$ cat src/rtl/adc_scan_avg.sv
// Round-robin channel scanner and per-channel averager sitting behind the LTC2308 serial interface.
// Accounts for the ADC's one-frame channel pipeline and keeps a register file of the latest averages.
module adc_scan_avg #(
  parameter int NUM_CH   = 8,
  parameter int AVG_LOG2 = 2
) (
  input  logic        clk,
  input  logic        reset_n,
  input  logic        enable,
  input  logic        adc_valid,
  input  logic [11:0] adc_result,
  output logic [2:0]  chan,
  output logic        out_valid,
  output logic [2:0]  out_chan,
  output logic [11:0] out_data,
  input  logic [2:0]  rd_chan,
  output logic [11:0] rd_data
);

  localparam int            AW         = 12 + AVG_LOG2;
  localparam int            SW         = (AVG_LOG2 > 0) ? AVG_LOG2 : 1;
  localparam logic [SW-1:0] SWEEP_LAST = SW'((1 << AVG_LOG2) - 1);
  localparam logic [2:0]    LAST_CH    = 3'(NUM_CH - 1);

  typedef enum logic [1:0] {IDLE, PRIME, RUN} state_t;

  state_t        state, state_next;
  logic [2:0]    rc;
  logic [SW-1:0] sweep;
  logic [AW-1:0] acc     [8];
  logic [11:0]   avg_reg [8];

  logic [2:0]    chan_next;
  logic [AW-1:0] sum;
  logic [11:0]   avg;
  logic          sweep_done;

  always_ff @(posedge clk) begin
    if (!reset_n) state <= IDLE;
    else          state <= state_next;
  end

  always_comb begin
    state_next = state;
    if (!enable) begin
      state_next = IDLE;
    end else begin
      case (state)
        IDLE:    state_next = PRIME;
        PRIME:   if (adc_valid) state_next = RUN;
        RUN:     state_next = RUN;
        default: state_next = IDLE;
      endcase
    end
  end

  always_comb begin
    chan_next  = (chan == LAST_CH) ? '0 : chan + 3'd1;
    sum        = acc[rc] + AW'(adc_result);
    avg        = 12'(sum >> AVG_LOG2);
    sweep_done = (sweep == SWEEP_LAST);
  end

  // Arrays are sized for the full 3-bit channel space; entries at or above NUM_CH are never written.
  always_ff @(posedge clk) begin
    if (!reset_n) begin
      chan      <= '0;
      rc        <= '0;
      sweep     <= '0;
      out_valid <= 1'b0;
      out_chan  <= '0;
      out_data  <= '0;
      rd_data   <= '0;
      for (int unsigned i = 0; i < 8; i++) begin
        acc[i]     <= '0;
        avg_reg[i] <= '0;
      end
    end else begin
      out_valid <= 1'b0;
      rd_data   <= ({29'd0, rd_chan} < 32'(NUM_CH)) ? avg_reg[rd_chan] : '0;

      if (!enable || state == IDLE) begin
        chan  <= '0;
        rc    <= '0;
        sweep <= '0;
        for (int unsigned i = 0; i < 8; i++) acc[i] <= '0;
      end else if (adc_valid) begin
        // In PRIME chan is still 0, so this also sets rc=0 and chan=1 mod NUM_CH for the discarded sample.
        rc   <= chan;
        chan <= chan_next;
        if (state == RUN) begin
          if (rc == LAST_CH) sweep <= sweep_done ? '0 : sweep + 1'b1;
          if (sweep_done) begin
            acc[rc]     <= '0;
            avg_reg[rc] <= avg;
            out_valid   <= 1'b1;
            out_chan    <= rc;
            out_data    <= avg;
          end else begin
            acc[rc] <= sum;
          end
        end
      end
    end
  end

endmodule

$ cat config.mk
export PLATFORM = ihp-sg13g2
export DESIGN_NAME = adc_scan_avg
export DESIGN_NICKNAME = d
export VERILOG_FILES = /design/src/rtl/adc_scan_avg.sv
export SDC_FILE = /design/constraint.sdc
export NUM_CORES = 1
export LEC_CHECK = 0
export BUFFER_PORTS_ARGS = -buffer_cell sg13g2_buf_4
export CORE_MARGIN = 22
export CORE_UTILIZATION = 35
export CTS_CLUSTER_SIZE = 6
export DETAILED_ROUTE_END_ITERATION = 10
export GPL_TIMING_DRIVEN = 0
export PLACE_DENSITY_LB_ADDON = 0.2
export REMOVE_ABC_BUFFERS = 1
export SETUP_SLACK_MARGIN = 0.02
export SYNTH_ARGS = -nofsm -noshare
export SYNTH_HDL_FRONTEND = slang
export SYNTH_SLANG_ARGS = --single-unit
$ cat constraint.sdc
create_clock -name clk -period 2.2 [get_ports clk]
set_clock_uncertainty 0.1 [all_clocks]
set_input_delay 0.22 -clock clk [delete_from_list [all_inputs] [get_ports clk]]
set_output_delay 0.22 -clock clk [all_outputs]
set_load 0.005 [all_outputs]
# == After elaboration in Yosys (flattened, before gate mapping) ==
# Memory sizes are Yosys's and may differ from the RTL's. A register that Yosys moved wholly into a read port is not among the register bits.
# Index checks and enable logic that the tools add are counted.
# classes
add_sub_neg,3
n_mul,0
div,0
magnitude_cmp,0
n_eq_ne,6
shifts,0
muxes,37
bitwise_logic,11
n_reduce_logical,10
# ops
operator,count
14-bit two-way mux,10
1-bit two-way mux,18
3-bit two-way mux,5
14-bit by 12-bit adder with 14-bit output,1
14-bit OR reduction,1
12-bit two-way mux,1
12-bit OR reduction,1
1-bit bitwise OR,9
"3-bit == test, second input constant",2
2-bit case mux with 3 select lines,1
"2-bit == test, second input constant",2
2-bit two-way mux,2
4-bit AND reduction,1
"3-bit by 1-bit adder with 3-bit output, second input constant",1
3-bit AND reduction,1
"2-bit by 1-bit adder with 2-bit output, second input constant",1
"2-bit by 1-bit == test with 1-bit output, second input constant",1
1-bit logical NOT,2
2-bit logical NOT,1
"2-bit inequality test, second input constant",1
1-bit NOT,2
2-bit AND reduction,1
2-bit OR reduction,1
1-bit logical OR,1
# totals
reg_bits,26
latch_bits,0
ramBits,208
romBits,0
inputBits,19
output_inout_bits,31
word_cells,76
mem_count,2
# mem_list
name,words,width,rd,rd_clocked_by_memory_dff,write_ports,line_no,text
acc,8,14,1,1,8,30,logic [AW-1:0] acc [8];
avg_reg,8,12,1,1,8,31,logic [11:0] avg_reg [8];

# == Longest topological paths before layout ==
# logic_depth
ltp_word,10
ltp_mapped,16
mapped_depth_nobuf,10

# == Worst setup path before layout ==
# No wires, ideal clock.
# synth_path
path_type,register to register
from,reg with a tool-made name
to,mem avg_reg[1][10]
setup_time_ps,124
arrival_ps,1901
t_required_ps,1976
path_slack_ps,76
path_stages_with_launch,16
n_path_buf,5
period_less_slack_ps,2124
path_cell_list,dfrbpq_1 buf_16 mux2_1 mux4_1 and3_1 o21ai_1 buf_4 nor3_2 or3_1 buf_4 a21oi_1 mux2_1 nor3_2 buf_8 buf_16 o21ai_1
# synth_lines
item,line_no
end: declaration,31

==> impl_metrics.env <==
export IMPL_status="complete, but fails checks"
export IMPL_violations="setup timing"
export IMPL_synthFlopType="dfrbpq_1"
export IMPL_synth_most_common_cell="dfrbpq_1"
export IMPL_antenna_found_initial=0
export IMPL_ys_seq_elements=249
export IMPL_slowest_delay_ns=0.24
export IMPL_total_power_mw=11.6
export IMPL_cts_buffer_depth=3
export IMPL_p_sw_frac=0.156
export IMPL_synth_distinct_cells=36
export IMPL_grt_pass1_vias=11176
export IMPL_initial_core_util=0.354
export IMPL_synth_top_cell_by_area="dfrbpq_1"
export IMPL_power_internal_mw=9.78
export IMPL_cap_violations=0
export IMPL_dieArea_mm2=0.0923
export IMPL_crit_path_cell_trace="buf_8, buf_16, mux4_1, mux2_1, buf_1, buf_1, buf_1, buf_1, buf_1, buf_1, buf_1, buf_1, buf_1, buf_1, buf_1, buf_1, a21oi_1, nor2_1, xnor2_1, nand2b_1, nand2b_1, o21ai_1"
export IMPL_clockRootBuffer="buf_8"
export IMPL_dp_slack_ns=-1.60
export IMPL_ys_warn_count=1
export IMPL_synth_avg_cell_area_um2=18.3
export IMPL_htreeDepth=3
export IMPL_finalSetupViolations=161
export IMPL_routedWlPerCell_um=31.8
export IMPL_synth_comb_area_leader="simple AND/OR/NAND/NOR gates"
export IMPL_drtIter0Drc=625
export IMPL_synth_compound_area_frac=0.105
export IMPL_critPathRequiredTime_ns=2.29
export IMPL_drtAntennaViolNets=0
export IMPL_place_area_mm2=0.0258
export IMPL_power_leakage_nw=2480
export IMPL_fp_coreArea_mm2=0.0667
export IMPL_critPathLaunchType="flip-flop"
export IMPL_cts_buffers=51
export IMPL_netlist_area_mm2=0.0236
export IMPL_final_area_mm2=0.0307
export IMPL_critical_path_slowest_cell="nand2b_1"
export IMPL_nWellTaps=0
export IMPL_vias_per_cell=6.13
export IMPL_timing_final_crit_share=1.10
export IMPL_grt_pass1_wl_mm=83.8
export IMPL_arrival_ns=2.52
export IMPL_synthTopCellsByArea="dfrbpq_1 (52%), o21ai_1 (8.8%), nand3_1 (8.4%)"
export IMPL_clock_fmax_mhz=412
export IMPL_pwr_share_comb=0.033
export IMPL_clkLatencyLatePin_ns=0.32
export IMPL_gp_congestion=0.499
export IMPL_die_w_um=304
export IMPL_synth_top_cells_by_count="dfrbpq_1 (249), o21ai_1 (230), nand3_1 (218), buf_1 (106), nand2_1 (73)"
export IMPL_end_kind="flip-flop"
export IMPL_final_hold_violation_count=0
export IMPL_timing_worst_setup_path_type="flip-flop to flip-flop"
export IMPL_drcViolationCount=0
export IMPL_row_count=68
export IMPL_dpl_hpwl_mm=40.7
export IMPL_seq_area_frac_synth=0.516
export IMPL_grt_overflow=0
export IMPL_drv_fanout=0
export IMPL_hp_class="primary input to flip-flop"
export IMPL_rsz0062_at_grt="true"
export IMPL_synth_simple_gate_area_frac=0.187
export IMPL_crit_buf_inv=14
export IMPL_antenna_cells=0
export IMPL_crit_top_cell="buf_1"
export IMPL_period_minus_slack_ns=2.43
export IMPL_grt_usage=0.0789
export IMPL_drive_gt1_frac=0.137
export IMPL_wl_mm=56.5
export IMPL_yosysTopAreaCellShare=0.516
export IMPL_drv_slew=0
export IMPL_cts_tree="done"
export IMPL_fin_tns_setup_ns=-18.70
export IMPL_io_buffers=49
export IMPL_dpl_cell_count=1609
export IMPL_die_h_um=304
export IMPL_relSlewSlack=0.814
export IMPL_grt_start_max_net_pins=9
export IMPL_synth_mux_area_frac=0.104
export IMPL_sequentialPowerShare=0.530
export IMPL_largest_register_ffs=112
export IMPL_ios=50
export IMPL_switchingPower_mw=1.81
export IMPL_path_clk_slew_ns=0.02
export IMPL_postLayoutSetupSlackWorst_ns=-0.229
export IMPL_crit_fanout=8
export IMPL_crit_family="buffers and inverters"
export IMPL_powerDensity_mw_per_mm2=378
export IMPL_final_net_count=1790
export IMPL_first_pass_iters=4
export IMPL_clockPowerShare=0.438
export IMPL_max_slew_worst_pin_slew_ns=0.467
export IMPL_instances_no_fill=1776
export IMPL_syn2layout_area_growth_pct=29.7
export IMPL_cts_sinks=249
export IMPL_num_vias=10888
export IMPL_syn_inst=1295
export IMPL_synthXorXnorAreaFrac=0.0147
export IMPL_ir_worst_vdd_mv=5.02
-- metrics by stage --
stage	hold slack [ns]	util
6_report	0.0320	0.459
5_1_grt	0.00855	0.459
4_1_cts	0.00800	0.450
3_5_place_dp	0.177	0.387
3_3_place_gp	0.171	0.368
2_1_floorplan	0.160	-
-- cell usage in the layout (no fill, tap or decap), types with 3 or more instances in the layout --
| cell type | n |
|---|---|
| a221oi_1 | 3 |
| nor3_1 | 4 |
| nand3_1 | 218 |
| mux4_1 | 50 |
| or2_2 | 3 |
| dfrbpq_2 | 3 |
| buf_8 | 52 |
| and3_1 | 4 |
| o21ai_1 | 230 |
| buf_1 | 184 |
| xnor2_1 | 19 |
| buf_4 | 59 |
| nand2_2 | 4 |
| or2_1 | 15 |
| nor2b_1 | 7 |
| nand2_1 | 69 |
| dlygate4sd3_1 | 3 |
| nor4_1 | 3 |
| nand4_1 | 34 |
| tiehi | 249 |
| nor3_2 | 6 |
| mux2_2 | 5 |
| and2_1 | 36 |
| a21o_1 | 6 |
| dfrbpq_1 | 246 |
| or3_1 | 3 |
| xor2_1 | 5 |
| inv_1 | 26 |
| a21oi_1 | 13 |
| mux2_1 | 26 |
| nor2_2 | 4 |
| nor2_1 | 56 |
| a21oi_2 | 11 |
| nand2b_1 | 17 |
| buf_16 | 66 |
| buf_2 | 20 |
-- area by class of cell --
type | count | area [um^2]
flip-flops and latches | 249 | 12200
multi-input cells | 868 | 9860
inverters | 26 | 142
tie cells | 249 | 1810
repair buffers | 326 | 4230
fillers | 3847 | 36100
clock buffers | 58 | 2410
-- timing repair --
action	4_1_cts	5_1_grt
pin swaps	84	43
setup endpoints to repair	216	197
hold buffers	1	2
gates resized for setup	177	34
hold endpoints to repair	1	1
setup buffers	79	40
-- routing by layer --
metal / GRT usage / wire [um] / vias up
Metal1: - / - / 5549
Metal2: 0.187 / 28900 / 5141
Metal3: 0.133 / 26200 / 196
Metal4: 0.00120 / 1470 / 2
Metal5: 0 / 3 / -
-- cells by family after synthesis --
group,Yosys count
AOI/OAI and AO/OA,267
xor gates and xnor gates,24
buffers and inverters,177
DFF,249
muxes,81
other,1
and+or+nand+nor,496
-- power by group through the flow --
stage	registers, mW	logic (mW)	clock network (mW)
global route	6.14	0.408	5.28
floorplan	6.19	0.141	0
global placement	6.19	0.250	0
detailed placement	6.19	0.288	0
CTS	6.14	0.352	5.10
finish	6.14	0.378	5.08
-- worst min-delay path, cell delays in order --
cell     delay, ns
buf_4         0.07
nand2_1       0.05
a21oi_1       0.07
-- worst paths after layout --
kind         startpoint         to  slack (ns)  depth (start not counted)
min           adc_valid      rc[0]        0.03                          3
max           flip-flop  acc[0][1]       -0.23                         22
min reg2reg   acc[0][7]  acc[0][7]        0.18                          2
max reg2reg   flip-flop  acc[0][1]       -0.23                         22
No activity file was read; power rests on OpenSTA's default activity.
